This run uses the ASAP7 PDK with modified .lib files. The gates' delay, capacitance and power values were changed, so the results differ from those of the original ASAP7. The other PDK files (.lef, .gds, wire RC) are unchanged.

===== src/rtl/regfile_pkg.sv =====
// Shared types and helpers for the multi-port register file.
// Holds the clear-engine state encoding, default sizes and the address-ignore predicate.
package regfile_pkg;

  typedef enum logic {CLEAR, READY} state_t;

  localparam int XLEN_DEFAULT  = 32;
  localparam int NREGS_DEFAULT = 32;

  // True for addresses that never hold state: beyond the array, or x0 when hardwired.
  function automatic logic isIgnored(input int addr, input int nregs, input bit hwZero);
    return (addr >= nregs) || (hwZero && (addr == 0));
  endfunction

endpackage


===== src/rtl/regfile_scoreboard.sv =====
// Per-register busy bits: set by issue, cleared by writeback (set wins), bulk clear.
// Lookups are combinational; set/clear enables arrive already validated by the caller.
module regfile_scoreboard
  import regfile_pkg::*;
#(
  parameter int NREGS         = NREGS_DEFAULT,
  parameter int AW            = $clog2(NREGS),
  parameter int NRD           = 2,
  parameter bit HARDWIRE_ZERO = 1'b1
) (
  input  logic              clk,
  input  logic              rst,
  input  logic              clearAll,
  input  logic              setEn,
  input  logic [AW-1:0]     setAddr,
  input  logic              clrEn,
  input  logic [AW-1:0]     clrAddr,
  input  logic [NRD*AW-1:0] lookupAddr,
  output logic [NRD-1:0]    lookupBusy
);

  logic [NREGS-1:0] busy;

  always_ff @(posedge clk or posedge rst) begin
    if (rst) begin
      busy <= '0;
    end else if (clearAll) begin
      busy <= '0;
    end else begin
      if (clrEn) busy[clrAddr] <= 1'b0;
      // Applied last so a same-cycle reissue keeps the register busy.
      if (setEn) busy[setAddr] <= 1'b1;
    end
  end

  for (genvar i = 0; i < NRD; i++) begin : gLookup
    logic [AW-1:0] addr;
    assign addr          = lookupAddr[i*AW +: AW];
    assign lookupBusy[i] = !isIgnored(32'(addr), NREGS, HARDWIRE_ZERO) && busy[addr];
  end

endmodule


===== src/rtl/regfile_mp.sv =====
// Multi-read-port register file with post-reset clear engine and busy scoreboard; reads are zero latency.
// Writes and scoreboard sets are dropped while clearing; define REGFILE_BYPASS_EN for write-through forwarding.
module regfile_mp
  import regfile_pkg::*;
#(
  parameter int XLEN          = XLEN_DEFAULT,
  parameter int NREGS         = NREGS_DEFAULT,
  parameter int AW            = $clog2(NREGS),
  parameter int NRD           = 2,
  parameter bit HARDWIRE_ZERO = 1'b1
) (
  input  logic                clk,
  input  logic                rst,
  input  logic                soft_clear,
  input  logic [NRD*AW-1:0]   rd_addr,
  output logic [NRD*XLEN-1:0] rd_data,
  output logic [NRD-1:0]      rd_busy,
  input  logic                we,
  input  logic [AW-1:0]       wr_addr,
  input  logic [XLEN-1:0]     wr_data,
  input  logic                sb_set,
  input  logic [AW-1:0]       sb_set_addr,
  output logic                init_done
);

  state_t          state;
  logic [AW-1:0]   clrIdx;
  logic [XLEN-1:0] mem [NREGS];
  logic [NRD-1:0]  sbBusy;
  logic            wrOk;
  logic            setOk;

  assign wrOk  = (state == READY) && we && !isIgnored(32'(wr_addr), NREGS, HARDWIRE_ZERO);
  assign setOk = (state == READY) && sb_set && !isIgnored(32'(sb_set_addr), NREGS, HARDWIRE_ZERO);

  always_ff @(posedge clk or posedge rst) begin
    if (rst) begin
      state     <= CLEAR;
      clrIdx    <= '0;
      init_done <= 1'b0;
    end else if (soft_clear) begin
      state     <= CLEAR;
      clrIdx    <= '0;
      init_done <= 1'b0;
    end else begin
      case (state)
        CLEAR: begin
          if (clrIdx == AW'(NREGS - 1)) begin
            state     <= READY;
            init_done <= 1'b1;
          end else begin
            clrIdx <= clrIdx + 1'b1;
          end
        end
        default: ;
      endcase
    end
  end

  // Storage has no reset; the clear engine zeroes it one entry per cycle.
  always_ff @(posedge clk) begin
    if (state == CLEAR) begin
      mem[clrIdx] <= '0;
    end else if (wrOk) begin
      mem[wr_addr] <= wr_data;
    end
  end

  regfile_scoreboard #(
    .NREGS        (NREGS),
    .AW           (AW),
    .NRD          (NRD),
    .HARDWIRE_ZERO(HARDWIRE_ZERO)
  ) uScoreboard (
    .clk       (clk),
    .rst       (rst),
    .clearAll  (soft_clear || (state == CLEAR)),
    .setEn     (setOk),
    .setAddr   (sb_set_addr),
    .clrEn     (wrOk),
    .clrAddr   (wr_addr),
    .lookupAddr(rd_addr),
    .lookupBusy(sbBusy)
  );

  for (genvar i = 0; i < NRD; i++) begin : gRead
    logic [AW-1:0]   addr;
    logic [XLEN-1:0] data;
    logic            busyOut;

    assign addr = rd_addr[i*AW +: AW];

    always_comb begin
      data    = '0;
      busyOut = 1'b0;
      if ((state == READY) && !isIgnored(32'(addr), NREGS, HARDWIRE_ZERO)) begin
        data    = mem[addr];
        busyOut = sbBusy[i];
`ifdef REGFILE_BYPASS_EN
        if (wrOk && (wr_addr == addr)) begin
          data    = wr_data;
          busyOut = setOk && (sb_set_addr == addr);
        end
`endif
      end
    end

    assign rd_data[i*XLEN +: XLEN] = data;
    assign rd_busy[i]              = busyOut;
  end

endmodule

===== config.mk =====
export PLATFORM = asap7
export DESIGN_NAME = regfile_mp
export DESIGN_NICKNAME = d
export VERILOG_FILES = /design/src/rtl/regfile_pkg.sv /design/src/rtl/regfile_scoreboard.sv /design/src/rtl/regfile_mp.sv
export SDC_FILE = /design/constraint.sdc
export NUM_CORES = 1
export LEC_CHECK = 0
export ABC_AREA = 0
export CAP_MARGIN = 20
export CORE_AREA = 0.5 0.5 43.7 54.6
export CORNER = TC
export CTS_CLUSTER_DIAMETER = 15
export DETAILED_ROUTE_END_ITERATION = 10
export DIE_AREA = 0 0 44.2 55.1
export DONT_BUFFER_PORTS = 1
export SLEW_MARGIN = 10
export SYNTH_ARGS = -nofsm -noshare
export SYNTH_HDL_FRONTEND = slang
export SYNTH_SLANG_ARGS = --single-unit
export TC_NLDM_LIB_FILES = /design/modified/asap7sc7p5t_AO_RVT_TT_nldm_211120.lib /design/modified/asap7sc7p5t_INVBUF_RVT_TT_nldm_220122.lib /design/modified/asap7sc7p5t_OA_RVT_TT_nldm_211120.lib /design/modified/asap7sc7p5t_SIMPLE_RVT_TT_nldm_211120.lib /design/modified/asap7sc7p5t_SEQ_RVT_TT_nldm_220123.lib

===== constraint.sdc =====
# times in ps, capacitances in fF
create_clock -name clk -period 600 [get_ports clk]
set_input_delay 30 -clock clk [delete_from_list [all_inputs] [get_ports clk]]
set_output_delay 30 -clock clk [all_outputs]
set_load 1 [all_outputs]

===== asap7_excerpts/config.mk =====
# Excerpt of asap7/config.mk
# The design's config.mk overrides what is set with ?=.
export DONT_USE_CELLS          = *x1p*_ASAP7* *xp*_ASAP7*
export DONT_USE_CELLS          += SDF* ICG*
export PLACE_DENSITY ?= 0.60
export MIN_ROUTING_LAYER       ?= M2
export MIN_CLK_ROUTING_LAYER   ?= M4
export MAX_ROUTING_LAYER       ?= M7

===== asap7_excerpts/tech.lef =====
# Excerpt of asap7/lef/asap7_tech_1x_201209.lef
LAYER M2
  TYPE ROUTING ;
  DIRECTION HORIZONTAL ;
  WIDTH 0.018 ;
  PITCH 0.045 0.036 ;
END M2
LAYER M3
  TYPE ROUTING ;
  DIRECTION VERTICAL ;
  PITCH 0.036 ;
  WIDTH 0.018 ;
END M3
LAYER M4
  TYPE ROUTING ;
  DIRECTION HORIZONTAL ;
  PITCH 0.048 ;
  WIDTH 0.024 ;
END M4
LAYER M5
  TYPE ROUTING ;
  DIRECTION VERTICAL ;
  PITCH 0.048 ;
  WIDTH 0.024 ;
END M5
LAYER M6
  TYPE ROUTING ;
  DIRECTION HORIZONTAL ;
  PITCH 0.064 ;
  WIDTH 0.032 ;
END M6
LAYER M7
  TYPE ROUTING ;
  DIRECTION VERTICAL ;
  PITCH 0.064 ;
  WIDTH 0.032 ;
  TYPE ROUTING ;
  DIRECTION VERTICAL ;
END M7
# Excerpt of asap7/lef/asap7sc7p5t_28_R_1x_220121a.lef
SITE asap7sc7p5t
  CLASS CORE ;
  SIZE 0.054 BY 0.270 ;
END asap7sc7p5t

===== asap7_excerpts/setRC.tcl =====
# Excerpt of asap7/setRC.tcl
# kohm/um and fF/um, for estimates until the routed wires are extracted.
set_layer_rc -layer M2 -resistance 4.62311E-02 -capacitance 1.84542E-01
set_layer_rc -layer M3 -resistance 3.63251E-02 -capacitance 1.53955E-01
set_layer_rc -layer M4 -resistance 2.03083E-02 -capacitance 1.89434E-01
set_layer_rc -layer M5 -resistance 1.93005E-02 -capacitance 1.71593E-01
set_layer_rc -layer M6 -resistance 1.18619E-02 -capacitance 1.76146E-01
set_layer_rc -layer M7 -resistance 1.25311E-02 -capacitance 1.47030E-01
set_wire_rc -signal -resistance 3.23151E-02 -capacitance 1.73323E-01
set_wire_rc -clock -resistance 5.13971E-02 -capacitance 1.44549E-01

===== asap7_excerpts/modified/cells.lib =====
/* Modified .lib (not the original ASAP7 values) */
/* Excerpt of the modified library that the flow read. Cells: for some kinds of gate, the type with
   the most total area after synthesis of run 1. It also covers part of the worst setup path after
   synthesis of run 1. Delay tables are given for some arcs of that path, cut to the rows and
   columns near its slews and loads. Of an arc's conditions, only those that set its delay on the
   path are kept. Further tables are examples, with their first few index points only. All files
   have the units and conditions of the first. Other cells, attributes and tables are omitted. */
/* /design/modified/asap7sc7p5t_AO_RVT_TT_nldm_211120.lib (modified) */
library (asap7sc7p5t_AO_RVT_TT_nldm_211120) {
  delay_model : table_lookup;
  capacitive_load_unit (1,ff);
  leakage_power_unit : "1pW";
  time_unit : "1ps";
  voltage_unit : "1V";
  nom_voltage : 0.7;
  lu_table_template (delay_template_7x7_x1) {
    variable_1 : input_net_transition;
    variable_2 : total_output_net_capacitance;
  }
  cell (AO21x1_ASAP7_75t_R) {
    area : 0.08748;
    leakage_power () {
      value : 223.253;
    }
    pin (Y) {
      direction : output;
      function : "(A1 * A2) + (B)";
      timing () {
        related_pin : "A1";
        timing_sense : positive_unate;
        timing_type : combinational;
        cell_rise (delay_template_7x7_x1) {
          index_1 ("5, 10");
          index_2 ("0.72, 1.44");
          values ( \
            "16.1554, 19.3262", \
            "17.2288, 20.3982" \
          );
        }
      }
    }
    pin (A1) {
      direction : input;
      capacitance : 0.483742;
    }
    pin (A2) {
      direction : input;
      capacitance : 0.495917;
    }
    pin (B) {
      direction : input;
      capacitance : 0.496541;
    }
  }
}
/* /design/modified/asap7sc7p5t_INVBUF_RVT_TT_nldm_220122.lib (modified) */
library (asap7sc7p5t_INVBUF_RVT_TT_nldm_211120) {
  lu_table_template (delay_template_7x7_x1) {
    variable_1 : input_net_transition;
    variable_2 : total_output_net_capacitance;
  }
  cell (BUFx2_ASAP7_75t_R) {
    area : 0.0729;
    leakage_power () {
      value : 290.587;
    }
    pin (Y) {
      direction : output;
      function : "A";
      timing () {
        related_pin : "A";
        timing_sense : positive_unate;
        timing_type : combinational;
        cell_fall (delay_template_7x7_x1) {
          index_1 ("10, 20, 40");
          index_2 ("2.88, 5.76, 11.52, 23.04");
          values ( \
            "25.7794, 31.6218, 42.3651, 63.3103", \
            "29.7692, 35.5372, 46.3938, 67.3286", \
            "37.098, 42.9633, 53.75, 74.5917" \
          );
        }
      }
    }
    pin (A) {
      direction : input;
      capacitance : 0.528936;
    }
  }
  cell (INVx1_ASAP7_75t_R) {
    area : 0.04374;
    leakage_power () {
      value : 67.018;
    }
    pin (Y) {
      direction : output;
      function : "!A";
      timing () {
        related_pin : "A";
        timing_sense : negative_unate;
        timing_type : combinational;
        cell_rise (delay_template_7x7_x1) {
          index_1 ("5, 10, 20");
          index_2 ("0.72, 1.44, 2.88");
          values ( \
            "7.59787, 10.8254, 17.1331", \
            "9.5693, 12.7775, 19.0442", \
            "12.7525, 16.7955, 23.2811" \
          );
        }
      }
    }
    pin (A) {
      direction : input;
      capacitance : 0.68812;
    }
  }
}
/* /design/modified/asap7sc7p5t_OA_RVT_TT_nldm_211120.lib (modified) */
library (asap7sc7p5t_OA_RVT_TT_nldm_211120) {
  lu_table_template (delay_template_7x7_x1) {
    variable_1 : input_net_transition;
    variable_2 : total_output_net_capacitance;
  }
  power_lut_template (power_template_7x7_x1) {
    variable_1 : input_transition_time;
    variable_2 : total_output_net_capacitance;
  }
  cell (OA21x2_ASAP7_75t_R) {
    area : 0.10206;
    leakage_power () {
      value : 364.535;
    }
    pin (Y) {
      direction : output;
      function : "(A1 * B) + (A2 * B)";
      timing () {
        related_pin : "A1";
        timing_sense : positive_unate;
        timing_type : combinational;
        cell_fall (delay_template_7x7_x1) {
          index_1 ("10, 20, 40");
          index_2 ("1.44, 2.88");
          values ( \
            "35.4147, 40.317", \
            "38.973, 43.8695", \
            "45.4567, 50.3872" \
          );
        }
      }
      timing () {
        related_pin : "B";
        timing_sense : positive_unate;
        timing_type : combinational;
        when : "(A1 * !A2)";
        cell_rise (delay_template_7x7_x1) {
          index_1 ("20, 40");
          index_2 ("1.44, 2.88");
          values ( \
            "35.5777, 40.7525", \
            "41.3062, 46.544" \
          );
        }
      }
      internal_power () {
        related_pin : "B";
        when : "(!A1 * A2)";
        rise_power (power_template_7x7_x1) {
          index_1 ("5, 10, 20");
          index_2 ("1.44, 2.88, 5.76");
          values ( \
            "0.209391, 0.21951, 0.229776", \
            "0.204927, 0.214741, 0.225269", \
            "0.199882, 0.204426, 0.215861" \
          );
        }
      }
    }
    pin (A1) {
      direction : input;
      capacitance : 0.637887;
    }
    pin (A2) {
      direction : input;
      capacitance : 0.672625;
    }
    pin (B) {
      direction : input;
      capacitance : 0.658552;
    }
  }
  cell (OA22x2_ASAP7_75t_R) {
    area : 0.1458;
    pin (Y) {
      direction : output;
      function : "(A1 * B1) + (A1 * B2) + (A2 * B1) + (A2 * B2)";
      timing () {
        related_pin : "B2";
        timing_sense : positive_unate;
        timing_type : combinational;
        when : "(A1 * !A2 * !B1)";
        cell_fall (delay_template_7x7_x1) {
          index_1 ("10, 20, 40");
          index_2 ("1.44, 2.88, 5.76");
          values ( \
            "38.8042, 43.9972, 52.4344", \
            "43.2938, 48.4757, 56.9111", \
            "52.2901, 57.4741, 65.9264" \
          );
        }
      }
    }
    pin (A1) {
      direction : input;
      capacitance : 0.62932;
    }
    pin (A2) {
      direction : input;
      capacitance : 0.673742;
    }
    pin (B1) {
      direction : input;
      capacitance : 0.575175;
    }
    pin (B2) {
      direction : input;
      capacitance : 0.637858;
    }
  }
}
/* /design/modified/asap7sc7p5t_SIMPLE_RVT_TT_nldm_211120.lib (modified) */
library (asap7sc7p5t_SIMPLE_RVT_TT_nldm_211120) {
  lu_table_template (delay_template_7x7_x1) {
    variable_1 : input_net_transition;
    variable_2 : total_output_net_capacitance;
  }
  power_lut_template (power_template_7x7_x1) {
    variable_1 : input_transition_time;
    variable_2 : total_output_net_capacitance;
  }
  cell (AND2x2_ASAP7_75t_R) {
    area : 0.08748;
    leakage_power () {
      value : 262.125;
    }
    pin (Y) {
      direction : output;
      function : "(A * B)";
      timing () {
        related_pin : "A";
        timing_sense : positive_unate;
        timing_type : combinational;
        cell_rise (delay_template_7x7_x1) {
          index_1 ("5, 10, 20");
          index_2 ("1.44, 2.88, 5.76");
          values ( \
            "17.0708, 20.2186, 25.6877", \
            "18.1349, 21.2732, 26.7634", \
            "20.1629, 23.2959, 28.772" \
          );
        }
      }
    }
    pin (A) {
      direction : input;
      capacitance : 0.536492;
    }
    pin (B) {
      direction : input;
      capacitance : 0.584217;
    }
  }
  cell (NAND2x1_ASAP7_75t_R) {
    area : 0.08748;
    leakage_power () {
      value : 134.116;
    }
    pin (Y) {
      direction : output;
      function : "(!A) + (!B)";
      timing () {
        related_pin : "B";
        timing_sense : negative_unate;
        timing_type : combinational;
        cell_rise (delay_template_7x7_x1) {
          index_1 ("40, 80, 160");
          index_2 ("0.72, 1.44, 2.88");
          values ( \
            "18.6647, 23.6379, 31.3805", \
            "25.3603, 32.2313, 42.7203", \
            "35.171, 44.406, 58.8235" \
          );
        }
      }
      internal_power () {
        related_pin : "B";
        rise_power (power_template_7x7_x1) {
          index_1 ("5, 10, 20");
          index_2 ("0.72, 1.44");
          values ( \
            "0.317988, 0.330637", \
            "0.305478, 0.315388", \
            "0.293102, 0.300643" \
          );
        }
      }
    }
    pin (A) {
      direction : input;
      capacitance : 1.15851;
    }
    pin (B) {
      direction : input;
      capacitance : 1.15869;
    }
  }
  cell (NOR2x1_ASAP7_75t_R) {
    area : 0.08748;
    leakage_power () {
      value : 139.507;
    }
    pin (Y) {
      direction : output;
      function : "(!A * !B)";
      timing () {
        related_pin : "A";
        timing_sense : negative_unate;
        timing_type : combinational;
        cell_rise (delay_template_7x7_x1) {
          index_1 ("5, 10, 20");
          index_2 ("0.72, 1.44, 2.88");
          values ( \
            "12.8197, 16.695, 24.3296", \
            "14.8966, 18.8025, 26.4767", \
            "18.1941, 22.5404, 30.2558" \
          );
        }
      }
    }
    pin (A) {
      direction : input;
      capacitance : 1.33181;
    }
    pin (B) {
      direction : input;
      capacitance : 1.35285;
    }
  }
  cell (OR3x1_ASAP7_75t_R) {
    area : 0.08748;
    leakage_power () {
      value : 257.833;
    }
    pin (Y) {
      direction : output;
      function : "(A) + (B) + (C)";
    }
    pin (A) {
      direction : input;
      capacitance : 0.526443;
    }
    pin (B) {
      direction : input;
      capacitance : 0.492225;
    }
    pin (C) {
      direction : input;
      capacitance : 0.49248;
    }
  }
  cell (OR4x1_ASAP7_75t_R) {
    area : 0.10206;
    pin (Y) {
      direction : output;
      function : "(A) + (B) + (C) + (D)";
      timing () {
        related_pin : "B";
        timing_sense : positive_unate;
        timing_type : combinational;
        cell_fall (delay_template_7x7_x1) {
          index_1 ("20, 40");
          index_2 ("0.72, 1.44, 2.88");
          values ( \
            "43.9175, 48.6769, 56.3924", \
            "49.347, 54.0904, 61.8532" \
          );
        }
      }
    }
    pin (A) {
      direction : input;
      capacitance : 0.530596;
    }
    pin (B) {
      direction : input;
      capacitance : 0.491151;
    }
    pin (C) {
      direction : input;
      capacitance : 0.487522;
    }
    pin (D) {
      direction : input;
      capacitance : 0.504836;
    }
  }
  cell (TIEHIx1_ASAP7_75t_R) {
    area : 0.04374;
    leakage_power () {
      value : 1.83258;
    }
    pin (H) {
      direction : output;
      function : "1";
    }
  }
  cell (XOR2x2_ASAP7_75t_R) {
    area : 0.16038;
    leakage_power () {
      value : 490.555;
    }
    pin (Y) {
      direction : output;
      function : "(A * !B) + (!A * B)";
      timing () {
        related_pin : "A";
        timing_sense : positive_unate;
        timing_type : combinational;
        when : "!B";
        cell_rise (delay_template_7x7_x1) {
          index_1 ("5, 10, 20");
          index_2 ("1.44, 2.88, 5.76");
          values ( \
            "30.2365, 35.3645, 44.153", \
            "31.8199, 36.9444, 45.7327", \
            "34.7559, 39.8565, 48.6142" \
          );
        }
      }
    }
    pin (A) {
      direction : input;
      capacitance : 1.16025;
    }
    pin (B) {
      direction : input;
      capacitance : 1.22476;
    }
  }
}
/* /design/modified/asap7sc7p5t_SEQ_RVT_TT_nldm_220123.lib (modified) */
library (asap7sc7p5t_SEQ_RVT_TT_nldm_220123) {
  lu_table_template (delay_template_7x7) {
    variable_1 : input_net_transition;
    variable_2 : total_output_net_capacitance;
  }
  power_lut_template (passive_power_template_7x1) {
    variable_1 : input_transition_time;
  }
  cell (DFFASRHQNx1_ASAP7_75t_R) {
    area : 0.37908;
    pin (QN) {
      direction : output;
      function : "IQN";
      timing () {
        related_pin : "CLK";
        timing_sense : non_unate;
        timing_type : rising_edge;
        cell_fall (delay_template_7x7) {
          index_1 ("5, 10");
          index_2 ("0.72, 1.44");
          values ( \
            "70.1038, 77.8982", \
            "72.3973, 80.2096" \
          );
        }
      }
    }
    pin (CLK) {
      direction : input;
      capacitance : 0.611027;
    }
    pin (D) {
      direction : input;
      capacitance : 0.741416;
    }
    pin (RESETN) {
      direction : input;
      capacitance : 0.976523;
    }
    pin (SETN) {
      direction : input;
      capacitance : 1.42487;
    }
    ff (IQN,IQNN) {
      clear : "!SETN";
      clocked_on : "CLK";
      next_state : "!D";
      preset : "!RESETN";
    }
  }
  cell (DFFHQNx1_ASAP7_75t_R) {
    area : 0.2916;
    leakage_power () {
      value : 519.206;
    }
    pin (QN) {
      direction : output;
      function : "IQN";
    }
    pin (CLK) {
      direction : input;
      capacitance : 0.626652;
      internal_power () {
        when : "(!D * !QN)";
        fall_power (passive_power_template_7x1) {
          index_1 ("5, 10, 20");
          values ( \
            "0.642697, 0.638854, 0.632247" \
          );
        }
      }
    }
    pin (D) {
      direction : input;
      capacitance : 0.737645;
    }
    ff (IQN,IQNN) {
      clocked_on : "CLK";
      next_state : "!D";
    }
  }
}

(results with the modified .lib)
# Word-level counts from Yosys, hierarchy flattened
# Memory sizes are Yosys's and may differ from the RTL's.
# Cells that the tools add are included.
[word_totals]
register_bits = 39
ramBits = 1024
input_bits = 57
elab_cells = 74
memories = 1
[mem_list]
columns = ["memory", "depth", "width", "rd", "rd_ports_with_merged_regs", "wr", "line", "rtl"]
rows = [
  ["mem", 32, 32, 2, 0, 1, "regfile_mp.sv:28", "logic [XLEN-1:0] mem [NREGS];"],
]
[op_classes]
n_addsub = 1
magnitude_cmp = 6
n_eq_ne = 3
muxes = 32
n_bitwise = 4
n_reduce_logical = 23
[ops]
columns = ["cell", "n"]
rows = [
  ["two-way mux 32 bit", 7],
  ["AND 32 bit", 1],
  ["inverter 32 bit", 1],
  ["bitwise OR 32 bit", 1],
  ["OR reduction 32 bit", 1],
  ["less-than comparator 5 x 6 -> 1 bit (second input constant)", 4],
  ["logical NOT 5 bit", 4],
  ["two-way mux 5 bit", 4],
  ["two-way mux 1 bit", 17],
  ["binary-select mux 1 bit (select 5 bit)", 2],
  ["demux 1 bit (select 5 bit)", 2],
  ["greater-or-equal comparator 5 x 1 -> 1 bit (second input constant)", 2],
  ["logical AND 1 bit", 10],
  ["adder 5 x 1 -> 5 bit (second input constant)", 1],
  ["== test 5 bit (second input constant)", 1],
  ["logical NOT 1 bit", 4],
  ["!= test 2 bit (second input constant)", 2],
  ["AND reduction 2 bit", 2],
  ["nonzero test 2 bit", 1],
  ["logical OR 1 bit", 1],
  ["inverter 1 bit", 1],
]

# Logic depth before layout (Yosys ltp)
# Gate-level depths: netlist of run 1.
[logic_depth]
depth_word = 11
ltp_mapped = 12
depth_no_buf = 6

# By module
# Synthesis of run 1 repeated with hierarchy kept, for this count alone.
[hier_totals]
hier_cells = 7551
area_unflattened_um2 = 903.902
[modules_own_cells]
columns = ["module", "n_inst", "cells_per_inst", "area_each_um2", "seq_area_each_um2"]
rows = [
  ["regfile_mp", 1, 7236, 866.839, 301.252],
  ["regfile_scoreboard", 1, 315, 37.062, 12.131],
]

# Worst setup path before layout of run 1
# OpenSTA, ideal clock, no wires.
[synth_timing]
path_type = "reg2reg"
from = "register state"
to = "memory mem[20][20] (netlist name)"
setup_time_ps = 27.7
arrival_ps = 420.8
t_required_ps = 572.3
slack_ps = 151.6
stages_incl_launch_ff = 10
path_buffers = 4
synth_period_minus_slack_ps = 448.4
cell_sequence = "DFFASRHQNx1 -> BUFx2 -> OA21x2 -> OA22x2 -> BUFx2 -> OR4x1 -> BUFx2 -> BUFx2 -> NAND2x1 -> OA21x2"
[synth_via]
elab_chain_cells = 7
elab_cells_between_ends = 10
cone_classes = "mux (7); reduce/logical (3)"
[synth_rtl]
columns = ["item", "line", "rtl"]
rows = [
  ["start, declared", "regfile_mp.sv:26", "state_t state;"],
  ["start signal, assigned", "regfile_mp.sv:38", "state <= CLEAR;"],
  ["start signal, assigned", "regfile_mp.sv:42", "state <= CLEAR;"],
  ["start signal, assigned", "regfile_mp.sv:49", "state <= READY;"],
  ["logical AND 1 bit (2 in series)", "regfile_mp.sv:33", "assign wrOk = (state == READY) && we && !isIgnored(32'(wr_addr), NREGS, HARDWIRE_ZERO);"],
  ["two-way mux 1 bit", "regfile_mp.sv:64", "end else if (wrOk) begin"],
  ["two-way mux 1 bit", "regfile_mp.sv:62", "if (state == CLEAR) begin"],
  ["two-way mux 1 bit (implied by the code)", "regfile_mp.sv:65", "mem[wr_addr] <= wr_data;"],
  ["OR reduction 32 bit (no line)", "-", ""],
  ["two-way mux 32 bit (no line) (tied with other cells)", "-", ""],
  ["end, declared", "regfile_mp.sv:28", ""],
]
# Parallel ways exist; a longest one is shown, timed or not.

# Worst setup path in the final report of run 1
[layout_timing]
from = "input port rd_addr[0]"
to = "output port rd_data[25]"
[layout_via]
elab_chain_cells = 4
elab_cells_between_ends = 5
cone_classes = "mux (1); reduce/logical (3); memory (1)"
[layout_rtl]
columns = ["item", "line", "rtl"]
rows = [
  ["start, declared", "regfile_mp.sv:15", "input logic [NRD*AW-1:0] rd_addr,"],
  ["branches (longest 3 deep; another with memory (32 x 32 bit))", "-", ""],
  ["two-way mux 32 bit (*)", "regfile_mp.sv:96", "if ((state == READY) && !isIgnored(32'(addr), NREGS, HARDWIRE_ZERO)) begin"],
  ["end, declared", "regfile_mp.sv:16", "output logic [NRD*XLEN-1:0] rd_data,"],
]
# Mark *: on every way between the ends.

# Cells and area after synthesis of run 1, for the excerpt's cell types
[synth_cell_usage]
columns = ["lib_cell", "n", "total_area_um2"]
rows = [
  ["DFFHQNx1", 1024, 298.598],
  ["NAND2x1", 1742, 152.390],
  ["OA21x2", 1138, 116.144],
  ["AO21x1", 583, 51.001],
  ["BUFx2", 694, 50.593],
  ["INVx1", 517, 22.614],
  ["AND2x2", 246, 21.520],
  ["OR3x1", 234, 20.470],
  ["NOR2x1", 180, 15.746],
  ["DFFASRHQNx1", 39, 14.784],
  ["OR4x1", 42, 4.287],
  ["XOR2x2", 1, 0.160],
  ["OA22x2", 1, 0.146],
  ["TIEHIx1", 1, 0.044],
  ["types not in the excerpt (23)", 1317, 156.137],
  ["all cells", 7759, 924.634],
]

# Slew, load and delay along the worst setup path after synthesis of run 1
# OpenSTA, ideal clock, no wires.
[synth_launch]
path_type = "reg2reg"
launch_clock_arrival_ps = 0.0
[synth_arcs]
columns = ["lib_cell", "pins", "edge_in_out", "input_slew_ps", "load_fF", "arc_delay_ps"]
rows = [
  ["DFFASRHQNx1", "CLK -> QN", "rise -> fall", 0.0, 1.22, 73.2],
  ["BUFx2", "A -> Y", "fall -> fall", 34.5, 7.14, 43.5],
  ["OA21x2", "A1 -> Y", "fall -> fall", 31.7, 1.90, 44.3],
  ["OA22x2", "B2 -> Y", "fall -> fall", 18.7, 1.06, 41.3],
  ["BUFx2", "A -> Y", "fall -> fall", 15.2, 5.13, 32.4],
  ["OR4x1", "B -> Y", "fall -> fall", 24.0, 0.53, 43.7],
  ["BUFx2", "A -> Y", "fall -> fall", 15.2, 7.90, 37.7],
  ["BUFx2", "A -> Y", "fall -> fall", 34.0, 11.59, 51.7],
  ["NAND2x1", "B -> Y", "fall -> rise", 47.6, 0.66, 19.5],
  ["OA21x2", "B -> Y", "rise -> rise", 21.4, 0.74, 33.5],
]
[synth_capture]
arrival_ps = 420.8
t_required_ps = 572.3
slack_ps = 151.6

(results with the modified .lib)
==> results of run 1 <==
[cells in the mapped netlist, drive strengths merged (2+ instances only)]
cell type  count  area [µm²]
AND4          16        1.63
NAND2       1742         152
AO221         69        10.1
NOR2         180        15.7
OA211        734        85.6
OR3          234        20.5
AND3          65        5.69
OR5            2       0.233
OAI21         27        3.15
AND2         246        21.5
AO33           8        1.17
OA33          27        3.94
OR4           42        4.29
DFFASRHQN     39        14.8
AOI22          4       0.583
AOI221         2       0.408
INV          517        22.6
AOI211         4       0.700
AOI21         34        3.97
AO22           4       0.525
OAI22         39        5.69
OR2          119        10.4
AO32          36        4.20
OA21        1138         116
AO21         583        51.0
BUF          818        68.3
DFFHQN      1024         299
[sequential cells by signal, indices dropped and copies added, names as in the netlist]
register          flops
uScoreboard.busy     32
clrIdx                5
mem                1024
init_done             1
state                 1
[power by group]
part / internal, µW / switching [µW] / leakage, µW / total (µW)
Combinational: 799 / 495 / 1.24 / 1300
Clock: 1660 / 981 / 0.121 / 2640
Sequential: 2670 / 220 / 0.516 / 2890
Total: 5130 / 1700 / 1.88 / 6830
[placed cells by master, fill, tap and decap left out, drive strengths merged, types with 16 or more instances in the layout]
master     netlist  routed
OAI21           27      27
INV            517     547
NAND2         1742    1742
DFFASRHQN       39      39
NOR2           180     180
AO21           583     583
AOI21           34      34
AO32            36      36
AND3            65      65
AND2           246     246
OA21          1138    1138
BUF            818     495
OR2            119     119
AND4            16      16
OAI22           39      39
OA211          734     734
OR3            234     234
OA33            27      27
AO221           69      69
OR4             42      42
DFFHQN        1024    1024
TIEHI            1      39
[cell families after synthesis]
family | Yosys count | share of synthesized area (%)
flip-flops | 1063 | 33.9
XOR/XNOR | 1 | 0.0173
buffers and inverters | 1335 | 9.83
AO/OA/AOI/OAI | 2711 | 31.1
other | 1 | 0.00473
AND/OR/NAND/NOR | 2648 | 25.2
[worst register-to-register path, stage by stage, from the launching register on]
cell and delay (ps):
DFFASRHQNx1 83, INVx1 55, AND3x1 40, BUFx6f 40, OAI21x1 70, OR4x1 130
BUFx3 75, NAND2x1 20, OA21x2 35
[per-stage QoR]
step                      cells  setup WS (ps)  TNS [ps]
final                      8010          -82.4     -1124
after global routing       8010          -28.4      -273
after CTS                  7981           13.4         0
after detailed placement   7681         -0.825    -0.825
after global placement     7680           15.5         0
after floorplan            7797            152         0
[area by class of cell]
type / count / area, µm² / share of cell area, %
repair buffers: 402 / 50.1 / 5.21
clock buffers: 93 / 33.8 / 3.52
multi-input cells: 5360 / 520 / 54.1
inverters: 517 / 23.0 / 2.39
clock inverters: 35 / 4.13 / 0.429
tie cells: 39 / 1.71 / 0.177
flip-flops and latches: 1063 / 313 / 32.6
well taps: 501 / 14.6 / 1.52
[per-layer routing]
metal  GRT usage (%)  part of all wire, %  routed length (µm)
M2              31.7                   36               10500
M7                 0                    0                   0
M4              4.26                   14                4050
M5              1.79                  1.7                 500
M6                 0                0.017                   5
M3              27.1                   48               13800
[worst max path at each step]
stage / startpoint / to / slack [ps] / cells past startpoint
after global routing: rd_addr[6] / rd_data[54] / -28 / 9
after detailed placement: rd_addr[6] / rd_data[54] / -0.8 / 8
after global placement: rd_addr[6] / rd_data[54] / 16 / 8
after CTS: rd_addr[6] / rd_data[35] / 13 / 8
final: rd_addr[0] / rd_data[25] / -82 / 8
after floorplan: state / mem[20][20] / 152 / 9
[what timing repair did]
item                                    4_1_cts  5_1_grt
hold buffers                                172        0
setup buffers                                 0        4
endpoints found under the hold margin       990        0
endpoints found under the setup margin        0       41
gates resized for setup                       0       10
==> results.py, run 1 <==
metrics = {
    "placed_design": {
        "dpl_cell_area_um2": 901,
        "place_congestion": 0.575,
        "port_buffers": 0,
        "dp.final_hpwl_um": 16100,
    },
    "finish": {
        "post-route-util_pct": 41.3,
        "fill_cells": 11200,
        "insertedDiodeCount": 0,
        "design_area_um2": 961,
        "fin_nets": 7510,
        "layout-drive-gt1-share_pct": 37.5,
        "synthToLayoutAreaGrowth_pct": 3.95,
    },
    "clocking": {
        "cts_tree": "built",
        "cts_sinks": 1063,
        "cts_buffer_depth": 3,
        "clock_latency_ps": 115,
        "clockRootBuffer": "BUFx16f",
        "cts_buffers": 70,
        "clk_pin_slew_ps": 19,
        "cts_htree_levels": 3,
    },
    "global_routing": {
        "grt_pass1_vias": 60100,
        "grt_pass1_wl_um": 39200,
        "gr-total-overflow": 0,
        "grt_max_degree": 175,
        "track_usage_pct": 13.3,
    },
    "worst_setup_path": {
        "r2r-end": "mem[14][20]",
        "path_buf_inv": 4,
        "cpPeakStageDelay_ps": 132,
        "regToRegStartpoint": "state",
        "critical_path.top_delay_family": "buffers and inverters",
        "cp-start-kind": "primary input",
        "crit_path_max_fanout": 133,
        "cp.arrival_ps": 652,
        "cp_slowest_cell": "INVx6",
        "reg2reg_depth": 8,
        "worstSetupPathType": "primary input to primary output",
        "reg2reg_slack_ps": 31,
        "endpoint_kind": "primary output",
        "path_cells": "BUFx24 > INVx6 > BUFx10 > BUFx6f > OA211x2 > OAI22x1 > OA21x2 > AO32x1",
        "cp.required_ps": 570,
    },
    "timing": {
        "holdWs_ps": 14.9,
        "period_share_pct": 114,
        "tightest_slew_ps": 418,
        "relSlewSlack_pct": -30.6,
        "worst_slack_ps": -82.4,
        "slew_viol_final": 136,
        "setup_viol": 49,
        "max_freq_mhz": 1470,
        "rsz0062_at_grt": "true",
        "finalWorstPathRequiredPeriod_ps": 682,
        "fin_worst_skew_ps": 13.1,
        "hold_viol": 0,
    },
    "floorplan": {
        "io_pins": 124,
        "core-area_um2": 2330,
        "std_cell_rows": 200,
        "fp.dieW_um": 44.2,
        "dieArea_um2": 2440,
        "start_util_pct": 39.7,
        "fp.dieH_um": 55.1,
    },
    "worst_hold_path": {
        "hold-path-endpoint": "mem[14][20]",
        "whs_path_depth": 3,
        "hold_class": "primary input to register",
        "hp-start": "wr_data[20]",
    },
    "status": {
        "outcome": "complete, but fails checks",
        "violations": "max-slew violations, negative setup slack",
    },
    "detailed_routing": {
        "routed_wl_um": 28800,
        "first_iter_violations": 1910,
        "dr.pass1.iters": 5,
        "vias": 72800,
        "ant_nets": 0,
        "drcViolationCount": 0,
        "wl_per_cell_um": 3.60,
        "vias_per_cell": 9.09,
    },
    "logic_synthesis": {
        "yosysWarnings": 1,
        "async_reset_ff_share_pct": 3.67,
        "syn_inst": 7759,
        "netlist_area_um2": 925,
        "ys_types": 37,
        "seq_area_frac_synth_pct": 33.9,
        "ys_seq_elements": 1063,
        "synth-main-ff-cell": "DFFHQNx1",
        "syn_avg_cell_area_um2": 0.119,
    },
    "job": {
        "maxCapViolCount": 0,
    },
    "pwr": {
        "p_leak_uw": 1.88,
        "vdd_ir_drop_max_mv": 6.44,
        "total_power_uw": 6830,
        "power_density_nw_per_um2": 7100,
    },
}
Power figures use the tool's default switching activity.
==> run 2: changes to the inputs <==
CTS_BUF_LIST = BUFx8_ASAP7_75t_R   (was default)
GPL_TIMING_DRIVEN = 0   (was default)
clock period = 660 ps   (was 600 ps; I/O delays follow)
(results with the modified .lib)
==> run 2 against run 1 <==
  * The run now ends clean
  * Sequential power is 8.3% lower
  * Non-clock buffer count increased by 668
  * Sequential share of layout area decreased by 1.1 points
  * Via count increased by 18%
  * Cell area rose by 3.4%
  * Global-route usage up 8.1 points
  * Largest cell class unchanged
==> results.py, run 2 (synthesis gave the netlist of run 1 again) <==
metrics = {
    "clocking": {
        "cts_buffers": 162,
        "clockRootBuffer": "BUFx8",
        "postCtsSetupRepairBufs": 0,
        "cts_buffer_depth": 4,
        "clock_latency_ps": 141,
        "cts_sinks": 1063,
        "cts_tree": "built",
        "cts_hold_buf": 250,
        "cts_resized": 0,
        "clk_pin_slew_ps": 18,
        "cts_htree_levels": 4,
    },
    "floorplan": {
        "io_pins": 124,
        "std_cell_rows": 200,
        "start_util_pct": 39.7,
        "core-area_um2": 2330,
        "dieArea_um2": 2440,
        "fp.dieH_um": 55.1,
        "fp.dieW_um": 44.2,
    },
    "pwr": {
        "combPwrFrac_pct": 22.4,
        "power_density_nw_per_um2": 6110,
        "switchingPower_uw": 1770,
        "p_int_uw": 4300,
        "p_seq_share_pct": 43.6,
        "vdd_ir_drop_max_mv": 3.40,
        "switching_share_pct": 29.1,
        "p_leak_uw": 1.94,
        "pwr-share-clk_pct": 34.0,
    },
    "detailed_routing": {
        "drcViolationCount": 0,
        "wl_per_cell_um": 5.17,
        "routed_wl_um": 45600,
        "ant_nets": 0,
        "m2_length_um": 12300,
        "m3_length_um": 20200,
        "dr.pass1.iters": 7,
        "first_iter_violations": 2414,
        "top_layer": "M7",
        "vias": 86000,
        "route.m4.wl_um": 8020,
        "vias_per_cell": 9.75,
    },
    "timing": {
        "worst_slack_ps": 78.0,
        "relSlewSlack_pct": 37.2,
        "period_share_pct": 88.2,
        "finalSetupTns_ps": 0,
        "max_freq_mhz": 1720,
        "tightest_slew_ps": 201,
        "hold_viol": 0,
        "rsz0062_at_grt": "false",
        "fin_worst_skew_ps": 7.14,
        "finalWorstPathRequiredPeriod_ps": 582,
        "slew_viol_final": 0,
        "setup_viol": 0,
    },
    "worst_setup_path": {
        "cp_slowest_cell": "NOR2x1",
        "path_cells": "BUFx2 > BUFx2 > NOR2x1 > OA211x2 > AO21x1 > OR4x1 > AND3x1 > OR2x2",
        "worstSetupPathType": "primary input to primary output",
        "crit_top_cell": "BUFx2",
        "cp.required_ps": 627,
        "cp-start-kind": "primary input",
        "cp.arrival_ps": 549,
        "cpPeakStageDelay_ps": 116,
        "endpoint_kind": "primary output",
        "crit_path_max_fanout": 10,
    },
    "placed_design": {
        "place_ws_ps": 115,
        "dpl_cell_area_um2": 942,
        "place_congestion": 0.811,
        "port_buffers": 0,
        "dp.final_hpwl_um": 33700,
    },
    "finish": {
        "fin_nets": 8270,
        "post-route-util_pct": 42.7,
        "regMostFlops": "mem",
        "design_area_um2": 994,
        "final_cell_mix": "NAND2x1 (1742), OA21x2 (1138), DFFHQNx1 (1024)",
        "layout-drive-gt1-share_pct": 42.7,
        "fill_cells": 12100,
        "insertedDiodeCount": 0,
        "reg.largest.list": "mem (1024), uScoreboard.busy (32), clrIdx (5)",
        "layout_commonest_cell": "NAND2x1",
        "synthToLayoutAreaGrowth_pct": 7.52,
        "largest_register_ff_count": 1024,
    },
    "worst_hold_path": {
        "hold_class": "primary input to register",
    },
    "status": {
        "outcome": "complete, no violations",
    },
    "global_routing": {
        "gr-total-overflow": 0,
        "track_usage_pct": 21.5,
        "grt_pass1_vias": 69100,
        "grt_max_degree": 19,
        "grt_pass1_wl_um": 57500,
    },
    "job": {
        "maxCapViolCount": 0,
    },
}
[run 2: cell count changes in the layout (fill, tap and decap cells not counted), sizes merged]
cell,delta
CKINVDC,-5
INV,+77
BUF,+739
[run 2: cell type report]
type,instances,area (µm²),area share (%)
tie,39,1.71,0.172
clock buffer,164,28.7,2.89
inverter,517,22.6,2.28
buffer,818,68.3,6.87
sequential,1063,313,31.5
clock inverter,107,5.70,0.573
timing repair buffer,252,18.8,1.89
multi-input combinational,5360,520,52.3
tap,501,14.6,1.47
[run 2: worst paths after layout]
| kind | slack, ps | endpoint | depth (start not counted) | start |
|---|---|---|---|---|
| setup reg to reg | 114 | mem[10][27] | 9 | state |
| min in group asynchronous | 17 | clrIdx[4] | 9 | rst |
| setup / recovery | 78 | rd_data[35] | 8 | rd_addr[6] |
| max in group asynchronous | 543 | uScoreboard.busy[30] | 11 | rst |
| hold / removal | 13 | mem[3][26] | 6 | wr_data[26] |
| hold reg to reg | 86 | mem[0][23] | 1 | mem[0][23] |
[run 2: power groups by stage]
| stage | Sequential (µW) | Combinational [µW] | Clock, µW |
|---|---|---|---|
| after global routing | 2650 | 1370 | 2110 |
| after global placement | 2710 | 1270 | 0 |
| after floorplan | 2680 | 1050 | 0 |
| after detailed placement | 2710 | 1280 | 0 |
| final | 2650 | 1360 | 2060 |
| after CTS | 2640 | 1320 | 2040 |
[run 2: routing by layer]
layer	global-route usage [%]	vias up
M1	-	27200
M2	38.8	46800
M3	41.1	9690
M4	12.8	2104
M5	13.3	238
M6	0.627	16
M7	0.176	-
[run 2: through the flow]
step           hold slack, ps  cells  total power, µW
2_1_floorplan            43.8   7797             3730
3_3_place_gp             45.7   8298             3980
3_5_place_dp             15.7   8300             3990
4_1_cts                 0.699   8821             6000
5_1_grt                  6.18   8821             6130
6_report                 13.0   8821             6070
[run 2: critical path, delay by kind of cell]
family          cells  cell delay, ps
compound gates      2             146
simple gates        4             243
buf+inv             2             105
==> run 3: changes to the inputs <==
CTS_BUF_LIST = default   (was BUFx8_ASAP7_75t_R)
(results with the modified .lib)
==> run 3 against run 2 <==
  * Clock power increased by 18%
  * Cell count decreased by 2.5%
  * Sequential share of layout area increased by 0.090 points
  * Die area unchanged
  * Highest routed layer unchanged
  * Total power increased by 5.9%
  * Non-clock buffer count decreased by 77
==> results.py, run 3 (synthesis gave the netlist of run 1 again) <==
metrics = {
    "floorplan": {
        "io_pins": 124,
        "fp.dieW_um": 44.2,
        "dieArea_um2": 2440,
        "start_util_pct": 39.7,
        "core-area_um2": 2330,
        "std_cell_rows": 200,
        "fp.dieH_um": 55.1,
    },
    "detailed_routing": {
        "ant_nets": 0,
        "wl_per_cell_um": 5.29,
        "vias": 85300,
        "first_iter_violations": 2324,
        "drcViolationCount": 0,
        "routed_wl_um": 45500,
        "dr.pass1.iters": 8,
        "vias_per_cell": 9.92,
    },
    "worst_setup_path": {
        "crit_top_cell": "BUFx2",
        "r2r-end": "mem[3][9]",
        "cp.required_ps": 627,
        "cpPeakStageDelay_ps": 116,
        "cp.arrival_ps": 551,
        "worstSetupPathType": "primary input to primary output",
        "cp-start-kind": "primary input",
        "cp_slowest_cell": "OA211x2",
        "crit_path_max_fanout": 10,
        "reg2reg_slack_ps": 104,
        "path_cells": "BUFx2 > BUFx2 > NOR2x1 > OA211x2 > AO21x1 > OR4x1 > AND3x1 > OR2x2",
        "endpoint_kind": "primary output",
        "regToRegStartpoint": "state",
        "reg2reg_depth": 10,
    },
    "timing": {
        "slew_viol_final": 0,
        "relSlewSlack_pct": 37.0,
        "hold_viol": 0,
        "worst_slack_ps": 76.5,
        "rsz0062_at_grt": "false",
        "fin_worst_skew_ps": 15.8,
        "setup_viol": 0,
        "finalWorstPathRequiredPeriod_ps": 584,
        "finalSetupTns_ps": 0,
        "max_freq_mhz": 1710,
        "period_share_pct": 88.4,
        "tightest_slew_ps": 202,
    },
    "finish": {
        "fin_nets": 8101,
        "reg.largest.list": "mem (1024), uScoreboard.busy (32), clrIdx (5)",
        "synthToLayoutAreaGrowth_pct": 7.21,
        "layout-drive-gt1-share_pct": 41.9,
        "insertedDiodeCount": 0,
        "largest_register_ff_count": 1024,
        "fill_cells": 11900,
        "multi_input_area_um2": 520,
        "regMostFlops": "mem",
        "layout_commonest_cell": "NAND2x1",
        "regArea_um2": 313,
        "final_cell_mix": "NAND2x1 (1742), OA21x2 (1138), DFFHQNx1 (1024)",
    },
    "pwr": {
        "p_seq_share_pct": 41.1,
        "vdd_ir_drop_max_mv": 6.41,
        "pwr-share-clk_pct": 38.0,
        "p_leak_uw": 1.96,
        "combPwrFrac_pct": 21.0,
        "p_int_uw": 4690,
        "power_density_nw_per_um2": 6490,
        "switching_share_pct": 27.1,
        "switchingPower_uw": 1740,
    },
    "clocking": {
        "clk_pin_slew_ps": 20,
        "cts_tree": "built",
        "cts_buffers": 70,
        "clock_latency_ps": 116,
        "cts_buffer_depth": 3,
        "cts_sinks": 1063,
        "clockRootBuffer": "BUFx16f",
        "cts_htree_levels": 3,
    },
    "global_routing": {
        "track_usage_pct": 21.4,
        "grt_pass1_wl_um": 57200,
        "grt_max_degree": 22,
        "gr-total-overflow": 0,
        "grt_pass1_vias": 67700,
    },
    "worst_hold_path": {
        "hp-start": "wr_data[9]",
        "hold-path-endpoint": "mem[4][9]",
        "whs_path_depth": 4,
        "hold_class": "primary input to register",
    },
    "status": {
        "outcome": "complete, no violations",
    },
    "placed_design": {
        "dp.final_hpwl_um": 33700,
        "port_buffers": 0,
        "place_ws_ps": 115,
        "place_congestion": 0.811,
    },
    "job": {
        "maxCapViolCount": 0,
    },
}
## run 3: what timing repair did
item | in CTS | in global routing
gates resized for setup | 0 | 0
endpoints found under the hold margin | 500 | 0
hold buffers | 173 | 0
setup buffers | 0 | 0
## run 3: cell type report
type                    count  area share (%)
plain buffers             818            6.89
clock buffers              99            3.50
clock inverters            25           0.249
inverters                 517            2.28
multi-input cells        5360            52.5
flip-flops and latches   1063            31.6
well taps                 501            1.47
tie cells                  39           0.172
repair buffers            175            1.33
## run 3: stage by stage
| step | cell area (µm²) | std cells | utilization (%) | hold WS, ps | power, µW |
|---|---|---|---|---|---|
| after floorplan | 926 | 7797 | - | 43.8 | 3730 |
| after global placement | 941 | 8298 | 40.4 | 45.7 | 3980 |
| after detailed placement | 942 | 8300 | 40.4 | 15.7 | 3990 |
| after CTS | 991 | 8597 | 42.5 | 0.0809 | 6360 |
| after global routing | 991 | 8597 | 42.5 | 7.70 | 6480 |
| final | 991 | 8597 | 42.5 | 16.5 | 6430 |
## run 3: worst max path at each step
stage | from | end | cells past startpoint
global placement | rd_addr[6] | rd_data[35] | 8
finish | rd_addr[6] | rd_data[35] | 8
floorplan | state | mem[20][20] | 9
detailed placement | rd_addr[6] | rd_data[35] | 8
CTS | rd_addr[6] | rd_data[35] | 8
global route | rd_addr[6] | rd_data[35] | 8
## run 3: metal layers
layer | routed length, µm | vias to the layer above | track usage [%]
M3 | 20300 | 9555 | 41.2
M1 | - | 26800 | -
M2 | 12500 | 46800 | 39.3
M5 | 4490 | 215 | 12.9
M6 | 348 | 14 | 0.597
M7 | 46 | - | 0.178
M4 | 7790 | 1904 | 12.2
## run 3: worst max-delay path, delay by kind of cell
| kind | cells | cell delay, ps |
|---|---|---|
| buffers and inverters | 2 | 105 |
| AND/OR/NAND/NOR | 4 | 244 |
| AO/OA/AOI/OAI | 2 | 147 |
## run 3: power groups by stage
stage               combinational (µW)  clock, µW  sequential (µW)
detailed placement                1280          0             2710
floorplan                         1050          0             2680
global placement                  1270          0             2710
finish                            1350       2440             2640
global route                      1350       2480             2650
CTS                               1310       2420             2640
